`src/rtl/acc_core_pkg.sv`:
```
// acc_core_pkg: shared types and constants for the acc_core_p accumulator core.
// Optional call/return stack feature macro: ACC_CORE_STACK_EN.
package acc_core_pkg;

  localparam int OPCODE_W = 4;

  // Ceiling log2 of v (minimum 0); used for index and pointer widths.
  function automatic int clog2(input int v);
    int r;
    r = 0;
    while ((1 << r) < v) begin
      r = r + 1;
    end
    return r;
  endfunction

  // Operand field width: wide enough for either an immediate or a jump target.
  function automatic int opnd_w(input int data_w, input int pc_w);
    return (data_w > pc_w) ? data_w : pc_w;
  endfunction

  localparam int OPND_W = opnd_w(8, 6);

  typedef enum logic [3:0] {
    OP_NOP  = 4'h0,
    OP_LDI  = 4'h1,
    OP_LDR  = 4'h2,
    OP_STR  = 4'h3,
    OP_LDM  = 4'h4,
    OP_STM  = 4'h5,
    OP_ADD  = 4'h6,
    OP_ADC  = 4'h7,
    OP_SUB  = 4'h8,
    OP_AND  = 4'h9,
    OP_XOR  = 4'hA,
    OP_JMP  = 4'hB,
    OP_JZ   = 4'hC,
    OP_JC   = 4'hD,
    OP_CALL = 4'hE,
    OP_SYS  = 4'hF
  } opcode_e;

  typedef enum logic [1:0] {
    ST_FETCH = 2'd0,
    ST_EXEC  = 2'd1,
    ST_MEMRD = 2'd2,
    ST_HALT  = 2'd3
  } state_e;

endpackage

```
`src/rtl/acc_core_if.sv`:
```
// acc_core_if: program-memory and data-memory bus between acc_core_p (master)
// and the external synchronous PM/DM macros (slave).
// Optional call/return stack feature macro (core side): ACC_CORE_STACK_EN.
interface acc_core_if #(
  parameter int DATA_W = 8,
  parameter int PC_W   = 6,
  parameter int DM_AW  = 4
);
  localparam int INS_W = acc_core_pkg::OPCODE_W + acc_core_pkg::opnd_w(DATA_W, PC_W);

  logic [PC_W-1:0]   pm_addr;
  logic [INS_W-1:0]  pm_ins;
  logic [DM_AW-1:0]  dm_addr;
  logic [DATA_W-1:0] dm_wdata;
  logic              dm_we;
  logic [DATA_W-1:0] dm_rdata;

  modport master (
    output pm_addr, dm_addr, dm_wdata, dm_we,
    input  pm_ins, dm_rdata
  );

  modport slave (
    input  pm_addr, dm_addr, dm_wdata, dm_we,
    output pm_ins, dm_rdata
  );
endinterface

```
`src/rtl/acc_call_stack.sv`:
```
// acc_call_stack: LIFO of return addresses for CALL/RET.
// Only instantiated when ACC_CORE_STACK_EN is defined.
// Push on full and pop on empty are ignored here; the core flags them.
module acc_call_stack
  import acc_core_pkg::*;
#(
  parameter int DEPTH = 4,
  parameter int W     = 6
) (
  input  logic         clk,
  input  logic         reset,
  input  logic         push_i,
  input  logic         pop_i,
  input  logic [W-1:0] data_i,
  output logic [W-1:0] data_o,
  output logic         full_o,
  output logic         empty_o
);
  localparam int SP_W = clog2(DEPTH + 1);
  localparam int AW   = (DEPTH > 1) ? clog2(DEPTH) : 1;

  logic [W-1:0]    mem_q [DEPTH];
  logic [SP_W-1:0] sp_q;
  logic [AW-1:0]   wr_idx_s;
  logic [AW-1:0]   top_idx_s;

  assign wr_idx_s  = AW'(sp_q);
  assign top_idx_s = AW'(sp_q - SP_W'(1));
  assign full_o    = (sp_q == SP_W'(DEPTH));
  assign empty_o   = (sp_q == {SP_W{1'b0}});
  assign data_o    = mem_q[top_idx_s];

  // Stack pointer and entry storage; push has priority over pop.
  always_ff @(posedge clk) begin
    if (reset) begin
      sp_q <= {SP_W{1'b0}};
      for (int i = 0; i < DEPTH; i++) begin
        mem_q[i] <= {W{1'b0}};
      end
    end else if (push_i && !full_o) begin
      mem_q[wr_idx_s] <= data_i;
      sp_q            <= sp_q + SP_W'(1);
    end else if (pop_i && !empty_o) begin
      sp_q <= sp_q - SP_W'(1);
    end else begin
      sp_q <= sp_q;
    end
  end
endmodule

```
`src/rtl/acc_core_p.sv`:
```
// acc_core_p: multi-cycle accumulator core driving external synchronous PM/DM.
// FETCH -> EXEC (-> MEMRD for LDM) -> FETCH; HALT is left only by Reset.
// Optional feature macro: ACC_CORE_STACK_EN enables the CALL/RET stack;
// without it CALL/RET behave as NOP and stack_err stays 0.
module acc_core_p
  import acc_core_pkg::*;
#(
  parameter int DATA_W      = 8,
  parameter int PC_W        = 6,
  parameter int NREGS       = 8,
  parameter int DM_AW       = 4,
  parameter int STACK_DEPTH = 4
) (
  input  logic              clk,
  input  logic              Reset,
  acc_core_if.master        bus,
  input  logic [DATA_W-1:0] in_port,
  output logic              halted,
  output logic              stack_err,
  output logic [PC_W-1:0]   pc_o,
  output logic [DATA_W-1:0] accu_o
);
  localparam int OW  = opnd_w(DATA_W, PC_W);
  localparam int RIW = clog2(NREGS);
  localparam logic [RIW-1:0] IN_REG = RIW'(NREGS - 1);

  state_e            state_q;
  logic [PC_W-1:0]   pc_q;
  logic [DATA_W-1:0] a_q;
  logic              c_q;
  logic              err_q;
  logic [DATA_W-1:0] regs_q [NREGS];

  opcode_e           opc_s;
  logic [OW-1:0]     opnd_s;
  logic [RIW-1:0]    ridx_s;
  logic [PC_W-1:0]   tgt_s;
  logic [PC_W-1:0]   pc_inc_s;
  logic [DATA_W-1:0] rdat_s;
  logic [DATA_W:0]   sum_s;
  logic              exec_s;
  logic              is_ret_s;
  logic              is_halt_s;
  logic              err_set_s;

  logic [DATA_W-1:0] a_d;
  logic              c_d;
  logic [PC_W-1:0]   pc_d;
  state_e            exec_next_d;

  assign opc_s     = opcode_e'(bus.pm_ins[OW +: OPCODE_W]);
  assign opnd_s    = bus.pm_ins[OW-1:0];
  assign ridx_s    = opnd_s[RIW-1:0];
  assign tgt_s     = opnd_s[PC_W-1:0];
  assign pc_inc_s  = pc_q + PC_W'(1);
  assign exec_s    = (state_q == ST_EXEC);
  assign is_ret_s  = (opc_s == OP_SYS) && !opnd_s[0];
  assign is_halt_s = (opc_s == OP_SYS) && opnd_s[0];
  assign rdat_s    = (ridx_s == IN_REG) ? in_port : regs_q[ridx_s];

  // Memory-side outputs: PM address straight from the PC register, DM address
  // from the instruction being executed, write strobe only in EXEC of STM.
  assign bus.pm_addr  = pc_q;
  assign bus.dm_addr  = opnd_s[DM_AW-1:0];
  assign bus.dm_wdata = a_q;
  assign bus.dm_we    = exec_s && (opc_s == OP_STM);

  assign halted    = (state_q == ST_HALT);
  assign stack_err = err_q;
  assign pc_o      = pc_q;
  assign accu_o    = a_q;

`ifdef ACC_CORE_STACK_EN
  logic            push_s;
  logic            pop_s;
  logic            full_s;
  logic            empty_s;
  logic [PC_W-1:0] top_s;

  assign push_s    = exec_s && (opc_s == OP_CALL) && !full_s;
  assign pop_s     = exec_s && is_ret_s && !empty_s;
  assign err_set_s = exec_s && (((opc_s == OP_CALL) && full_s) || (is_ret_s && empty_s));

  acc_call_stack #(
    .DEPTH (STACK_DEPTH),
    .W     (PC_W)
  ) u_stack (
    .clk     (clk),
    .reset   (Reset),
    .push_i  (push_s),
    .pop_i   (pop_s),
    .data_i  (pc_inc_s),
    .data_o  (top_s),
    .full_o  (full_s),
    .empty_o (empty_s)
  );
`else
  logic unused_stack_cfg_s;

  assign unused_stack_cfg_s = ^STACK_DEPTH;
  assign err_set_s          = 1'b0;
`endif

  // Execute-stage next values for A, C, PC and state, decoded from pm_ins.
  always_comb begin
    a_d         = a_q;
    c_d         = c_q;
    pc_d        = pc_inc_s;
    exec_next_d = ST_FETCH;
    sum_s       = {1'b0, a_q} + {1'b0, rdat_s}
                + {{DATA_W{1'b0}}, ((opc_s == OP_ADC) ? c_q : 1'b0)};
    case (opc_s)
      OP_NOP:  a_d = a_q;
      OP_LDI:  a_d = opnd_s[DATA_W-1:0];
      OP_LDR:  a_d = rdat_s;
      OP_STR:  a_d = a_q;
      OP_LDM:  exec_next_d = ST_MEMRD;
      OP_STM:  a_d = a_q;
      OP_ADD:  {c_d, a_d} = sum_s;
      OP_ADC:  {c_d, a_d} = sum_s;
      OP_SUB: begin
        a_d = a_q - rdat_s;
        c_d = (a_q < rdat_s);
      end
      OP_AND:  a_d = a_q & rdat_s;
      OP_XOR:  a_d = a_q ^ rdat_s;
      OP_JMP:  pc_d = tgt_s;
      OP_JZ:   pc_d = (a_q == {DATA_W{1'b0}}) ? tgt_s : pc_inc_s;
      OP_JC:   pc_d = c_q ? tgt_s : pc_inc_s;
      OP_CALL: begin
`ifdef ACC_CORE_STACK_EN
        pc_d = full_s ? pc_inc_s : tgt_s;
`else
        pc_d = pc_inc_s;
`endif
      end
      OP_SYS: begin
        if (is_halt_s) begin
          pc_d        = pc_q;
          exec_next_d = ST_HALT;
        end else begin
`ifdef ACC_CORE_STACK_EN
          pc_d = empty_s ? pc_inc_s : top_s;
`else
          pc_d = pc_inc_s;
`endif
        end
      end
      default: a_d = a_q;
    endcase
  end

  // Core FSM with architectural state (PC, A, C, register file, error flag).
  always_ff @(posedge clk) begin
    if (Reset) begin
      state_q <= ST_FETCH;
      pc_q    <= {PC_W{1'b0}};
      a_q     <= {DATA_W{1'b0}};
      c_q     <= 1'b0;
      err_q   <= 1'b0;
      for (int i = 0; i < NREGS; i++) begin
        regs_q[i] <= {DATA_W{1'b0}};
      end
    end else begin
      case (state_q)
        ST_FETCH: state_q <= ST_EXEC;
        ST_EXEC: begin
          state_q <= exec_next_d;
          pc_q    <= (exec_next_d == ST_MEMRD) ? pc_q : pc_d;
          a_q     <= a_d;
          c_q     <= c_d;
          if ((opc_s == OP_STR) && (ridx_s != IN_REG)) begin
            regs_q[ridx_s] <= a_q;
          end
          if (err_set_s) begin
            err_q <= 1'b1;
          end
        end
        ST_MEMRD: begin
          a_q     <= bus.dm_rdata;
          pc_q    <= pc_inc_s;
          state_q <= ST_FETCH;
        end
        ST_HALT:  state_q <= ST_HALT;
        default:  state_q <= ST_FETCH;
      endcase
    end
  end
endmodule

```
`src/flat_wrapper.sv`:
```
// flat-port wrapper written by rule: the top's interface ports become plain ports
module acc_core_p_flat import acc_core_pkg::*;
#(
  parameter int DATA_W      = 8,
  parameter int PC_W        = 6,
  parameter int NREGS       = 8,
  parameter int DM_AW       = 4,
  parameter int STACK_DEPTH = 4
)
  (clk, Reset, in_port, halted, stack_err, pc_o, accu_o, bus_pm_addr, bus_dm_addr, bus_dm_wdata, bus_dm_we, bus_pm_ins, bus_dm_rdata);
  acc_core_if #(.DATA_W(DATA_W), .PC_W(PC_W), .DM_AW(DM_AW)) bus_i ();
  input  logic clk;
  input  logic Reset;
  input  logic [DATA_W-1:0] in_port;
  output logic halted;
  output logic stack_err;
  output logic [PC_W-1:0] pc_o;
  output logic [DATA_W-1:0] accu_o;
  output wire logic [$bits(bus_i.pm_addr)-1:0] bus_pm_addr;
  output wire logic [$bits(bus_i.dm_addr)-1:0] bus_dm_addr;
  output wire logic [$bits(bus_i.dm_wdata)-1:0] bus_dm_wdata;
  output wire logic [$bits(bus_i.dm_we)-1:0] bus_dm_we;
  input wire logic [$bits(bus_i.pm_ins)-1:0] bus_pm_ins;
  input wire logic [$bits(bus_i.dm_rdata)-1:0] bus_dm_rdata;
  assign bus_pm_addr = bus_i.pm_addr;
  assign bus_dm_addr = bus_i.dm_addr;
  assign bus_dm_wdata = bus_i.dm_wdata;
  assign bus_dm_we = bus_i.dm_we;
  assign bus_i.pm_ins = bus_pm_ins;
  assign bus_i.dm_rdata = bus_dm_rdata;
  acc_core_p #(.DATA_W(DATA_W), .PC_W(PC_W), .NREGS(NREGS), .DM_AW(DM_AW), .STACK_DEPTH(STACK_DEPTH)) u_core (.clk(clk), .Reset(Reset), .bus(bus_i), .in_port(in_port), .halted(halted), .stack_err(stack_err), .pc_o(pc_o), .accu_o(accu_o));
endmodule
```
`config.mk`:
```
export PLATFORM = asap7
export DESIGN_NAME = acc_core_p_flat
export DESIGN_NICKNAME = d
export VERILOG_FILES = /design/src/rtl/acc_core_pkg.sv /design/src/rtl/acc_core_if.sv /design/src/rtl/acc_call_stack.sv /design/src/rtl/acc_core_p.sv /design/src/flat_wrapper.sv
export SDC_FILE = /design/constraint.sdc
export NUM_CORES = 1
export LEC_CHECK = 0
export ABC_CLOCK_PERIOD_IN_PS = 898
export BUFFER_PORTS_ARGS = -buffer_cell BUFx2_ASAP7_75t_R
export CORE_MARGIN = 1.5
export CORE_UTILIZATION = 62
export CORNER = TC
export DETAILED_ROUTE_END_ITERATION = 10
export PLACE_DENSITY = 0.88
export SETUP_SLACK_MARGIN = 20.0
export SLEW_MARGIN = 5
export SYNTH_ARGS = -nofsm -noshare
export SYNTH_HDL_FRONTEND = slang
export SYNTH_SLANG_ARGS = --single-unit
```
`constraint.sdc`:
```
# times in ps, capacitances in fF
create_clock -name clk -period 898 [get_ports clk]
set_input_delay 0 -clock clk [delete_from_list [all_inputs] [get_ports clk]]
set_output_delay 0 -clock clk [all_outputs]
set_load 0.5 [all_outputs]
```
; ---- After elaboration in Yosys (flattened, before gate mapping)
; Memories as Yosys holds them, arrays and structs flattened.
; Index checks and enable logic that the tools add are counted.
[op_classes]
addsub = 4
n_mul = 0
n_div = 0
order_cmp = 1
eq_ne = 23
shifts = 0
n_mux = 23
bitwise = 2
n_reduce_logical = 12
[ops]
columns = op, n
row1 = one-hot mux 8 bit (6 select lines), 1
row2 = == test 4 bit (second input constant), 7
row3 = two-way mux 6 bit, 4
row4 = one-hot mux 6 bit (4 select lines), 1
row5 = == test 4 x 3 -> 1 bit (second input constant), 4
row6 = two-way mux 8 bit, 2
row7 = one-hot mux 8 bit (2 select lines), 1
row8 = one-hot mux 6 bit (2 select lines), 1
row9 = adder 8 x 8 -> 9 bit, 1
row10 = adder 9 x 1 -> 9 bit, 1
row11 = AND 8 bit, 1
row12 = == test 4 x 2 -> 1 bit (second input constant), 2
row13 = zero test 8 bit, 1
row14 = < comparator 8 bit, 1
row15 = two-way mux 1 bit, 8
row16 = one-hot mux 2 bit (4 select lines), 1
row17 = OR reduction 8 bit, 1
row18 = subtractor 8 bit, 1
row19 = XOR 8 bit, 1
row20 = inequality test 7 bit (second input constant), 1
row21 = adder 6 x 1 -> 6 bit (second input constant), 1
row22 = == test 2 bit (second input constant), 3
row23 = inequality test 3 bit (second input constant), 2
row24 = == test 4 x 1 -> 1 bit (second input constant), 1
row25 = 13 further kinds, 17
[word_totals]
reg_bits = 17
latchBits = 0
mem_bits_rw = 64
romBits = 0
in_bits = 30
out_inout_bits = 35
word_cells = 70
mem_count = 1
[mem_list]
columns = memory, words, word_bits, read_ports, rd_clocked_by_memory_dff, wr, line_no
row1 = u_core.regs_q, 8, 8, 1, 0, 8, acc_core_p.sv:32  ; logic [DATA_W-1:0] regs_q [NREGS];

; ---- Longest topological paths before layout
[logic_depth]
depth_word = 8
depth_mapped = 18
mapped_depth_nobuf = 15

; ---- Worst setup path after synthesis
; Ideal clock, no wire load.
[synth_timing]
path_type = register to register
startpoint = memory u_core.regs_q[0][1]
endpoint = register u_core.a_q[7] (netlist: u_core.accu_o[7])
setup_ps = 5.2
arrival_ps = 494.8
t_required_ps = 892.8
setup_slack_ps = 398.0
stages_incl_launch_ff = 16
n_path_buf = 0
synth_period_minus_slack_ps = 500.0
cell_sequence = DFFHQNx1 -> OR4x1 -> OA21x2 -> AND3x1 -> AOI22x1 -> AO221x1 -> AOI211x1 -> AO211x2 -> OA211x2 -> MAJx2 -> MAJx2 -> FAx1 -> AO32x1 -> OR3x1 -> AO32x1 -> AO31x2
[synth_via]
elab_chain_len = 6
word_cells_on_any_way = 7
classes_between = 3 x add/sub / 3 x mux / 1 x memory
[synth_rtl]
columns = item, line_no
row1 = from (decl), acc_core_p.sv:32
row2 = memory (8 x 8 bit) *, --
row3 = two-way mux 8 bit *, acc_core_p.sv:59  ; assign rdat_s = (ridx_s == IN_REG) ? in_port : regs_q[ridx_s];
row4 = adder 8 x 8 -> 9 bit, acc_core_p.sv:110  ; sum_s = {1'b0, a_q} + {1'b0, rdat_s}
row5 = adder 9 x 1 -> 9 bit, acc_core_p.sv:111  ; + {{DATA_W{1'b0}}, ((opc_s == OP_ADC) ? c_q : 1'b0)};
row6 = one-hot mux 8 bit (6 select lines) *, acc_core_p.sv:112  ; case (opc_s)
row7 = one-hot mux 8 bit (2 select lines) *, acc_core_p.sv:165  ; case (state_q)
row8 = to (signal assigned), acc_core_p.sv:158  ; a_q <= {DATA_W{1'b0}};
row9 = to (signal assigned), acc_core_p.sv:180  ; a_q <= bus.dm_rdata;
row10 = to (decl), acc_core_p.sv:29  ; logic [DATA_W-1:0] a_q;
; Every way passes the cells marked *; elsewhere a longest branch is shown, timed or not.
; A chain may end at the register's enable or synchronous reset.

; ---- Worst setup path after layout
[layout_timing]
startpoint = input port bus_pm_ins[0]
endpoint = register u_core.a_q[7] (netlist: u_core.accu_o[7])
[layout_via]
elab_chain_len = 6
word_cells_on_any_way = 10
classes_between = 3 x add/sub / 1 x eq/ne / 3 x mux / 2 x bitwise / 1 x memory
[layout_rtl]
columns = item, line_no
row1 = from (decl), flat_wrapper.sv:23  ; input wire logic [$bits(bus_i.pm_ins)-1:0] bus_pm_ins;
row2 = memory (8 x 8 bit) / == test 3 bit (equally long branches), --
row3 = two-way mux 8 bit *, acc_core_p.sv:59
row4 = adder 8 x 8 -> 9 bit, acc_core_p.sv:110
row5 = adder 9 x 1 -> 9 bit, acc_core_p.sv:111
row6 = one-hot mux 8 bit (6 select lines) *, acc_core_p.sv:112
row7 = one-hot mux 8 bit (2 select lines) *, acc_core_p.sv:165
; Marked as above.

==> run metrics <==
run status finished clean; Worst Setup Slack, final 318 ps; count of max-cap constraint violations 0; Die Span Y 14.1 microns; number of gates resized after CTS 0; vias in the first global route 5687; type of origin of the critical path input pin; number of instances on the worst hold path 6; post-synthesis instance area 77.1 sq um; Max stage delay cell, worst path INVx1; cell area after placement 78.6 sq um; routed vias/inst 8.46; number of violations reported at the end of detailed-routing iteration 0 263; peak fanout along the critical path 31; mean routed wirelength per cell 2.50 microns; number of diodes added for antenna fixing 0; Final min period 580 ps; final design utilization 68.5%; count of cells along the worst register-to-register path 13; area growth from synthesis to final layout 6.81%; number of hold violations in the final report 0; cell-by-cell listing of the critical path BUFx2 -> INVx1 -> OR4x1 -> AND3x1 -> AOI22x1 -> AO221x1 -> AOI211x1 -> AO211x2 -> OA211x2 -> MAJx2 -> MAJx2 -> FAx1 -> AO32x1 -> OR3x1 -> AO32x1 -> AO31x2 -> BUFx2; number of H-tree levels 3; detailed-placement wirelength estimate 1350 microns; clk sink count 73; Setup Slack @ Placement 276 ps; drt drc 0; routability-driven placement congestion ratio 0.599; overall fraction of global-route tracks in use 11.5%; endpoint kind of the worst setup timing path register; vias post-DR 6414; worst path arrival time 642 ps; Synth warnings 1; final setup violating endpoints 0; antenna violation net count after detailed routing 0; count of standard-cell rows 40; mean instance size in the synthesized netlist 0.119 sq um; initial core utilization 64.2%; top_reg_cell synth DFFHQNx1; slew margin rel. 37.5%; horizontal extent of the die 14.1 microns; Final Cycle Share 64.6%; cell count after synthesis 648; flip-flop and latch count after synthesis 73; num ports 65; TritonCTS clock tree done; setup slack, reg-to-reg 319 ps; Worst IR Drop VDD 2240 uV; WP data required 959 ps; synthesized net count 682; proportion of layout cells with a drive suffix above 1 32.4%; clock transition at the register clock pins on the worst setup and hold paths after CTS 24 ps; top layer reached by signal wires M5; overflow left after global routing 0; core outline area 120 sq um; Max stage delay on crit path 85 ps; most common cell after layout, fill and taps aside OR3x1; M3 wire length 944 microns; final wirelength 1900 microns; Sum Neg Setup Slack 0 ps; Post-CTS Setup Bufs 0; DRT M2 WL 618 microns; root buf cell BUFx4; count of port buffers added during placement 63; power density over the cells 2820 nW/um^2; maximum number of pins on one net before global-route repair 70; fmax 1720 MHz; clock latency at the later pin of the worst-skew pair 67 ps; first-pass GRT wire length 2910 microns; Worst Skew 4.78 ps; leakage power 76.0 nW; final-report max-slew violation count 0; most frequent cells in the layout 93 x OR3x1, 80 x BUFx2, 73 x DFFHQNx1; full die area 200 sq um; count of different cell masters after synthesis 43; first-pass detailed-route iteration total 4; unrepaired setup endpoints after global routing false; total clock buffers created by CTS 9; Net count, final 707; Max Buffers Root-to-Sink 2; Tightest Pin Transition 200 ps; portion of the post-synthesis area used by sequential elements 27.6%; Design Area, Final 82.3 sq um; routed wire length on M4 270 microns; Hold/Removal Path Class in -> reg; Setup Crit Path Kind in -> reg; fraction of synthesis flops using an asynchronous set or reset pin 0%
[power by group]
| part | internal [mW] | switching (mW) |
|---|---|---|
| registers | 0.0971 | 0.00386 |
| logic | 0.0216 | 0.0252 |
| clock network | 0.0466 | 0.0375 |
[worst max-delay path: cells and delay by family]
kind / cells / cell delay [ps]
buffers and inverters: 3 / 160
AND/OR/NAND/NOR: 3 / 98
adder cells (fa/ha/maj): 3 / 106
AO/OA/AOI/OAI: 8 / 270
[worst paths after layout]
check                                             end           startpoint
worst max register to register       u_core.accu_o[7]     u_core.accu_o[2]
worst min-delay path            u_core.bus.pm_addr[5]        bus_pm_ins[5]
worst max-delay path                 u_core.accu_o[7]        bus_pm_ins[0]
worst min register to register    u_core.regs_q[1][5]  u_core.regs_q[1][5]
[per-stage QoR]
stage	hold slack, ps	instances	power (mW)
floorplan	6.93	648	0.145
global placement	25.7	725	0.149
detailed placement	26.9	725	0.150
CTS	1.33	758	0.231
global route	0.330	758	0.237
finish	2.74	758	0.232
[cell families after synthesis]
group                      synth area share (%)
other                                    0.0568
xor gates and xnor gates                   2.33
adders and majority gates                  2.42
buffers and inverters                      10.4
AOI/OAI and AO/OA                          30.8
DFF                                        27.6
and+or+nand+nor                            26.4
[registers in the layout, indices dropped and copies added, names as in the netlist]
register            flops
u_core.bus.pm_addr      6
u_core.state_q          2
u_core.regs_q          56
u_core.accu_o           8
u_core.c_q              1
[cell usage after synthesis (all sizes together), types with 2 or more instances]
library cell	number	area share, %
OA33	2	0.38
AO31	2	0.61
INV	55	3.2
NAND2	31	3.5
DFFHQN	73	28
OA21	30	4.0
OA31	2	0.57
AO22	3	0.53
OA22	2	0.38
OA211	24	3.6
AND2	23	2.6
AND3	21	2.4
OAI21	68	10
AOI21	8	1.2
AO211	3	0.91
AO32	9	1.4
AND4	6	0.79
OR3	93	11
MAJ	8	1.4
XNOR2	11	2.3
OR2	13	1.5
AOI211	2	0.45
AO21	32	3.6
FA	4	1.1
AOI22	6	1.1
BUF	67	7.2
AO221	7	1.3
NOR2	18	2.0
OR4	19	2.5
[layer usage]
metal,GRT usage (%),vias to the layer above
M1,-,2330
M2,25.0,3425
M3,23.9,591
M4,4.13,68
M5,2.61,0
M6,0,0
M7,0,-
[final cells by class]
class,count,area (sq um)
clock buffer,14,2.08
clock inverter,2,0.437
fill,591,37.8
inverter,55,2.46
multi-input combinational,452,47.7
sequential,73,21.3
tap,80,2.33
tie,1,0.0437
timing repair buffer,81,5.92
[repair_timing]
action,CTS,global route
hold buffers,17,0
endpoints found under the hold margin,9,0
endpoints found under the setup margin,0,0
(Power assumes the default switching activity.)
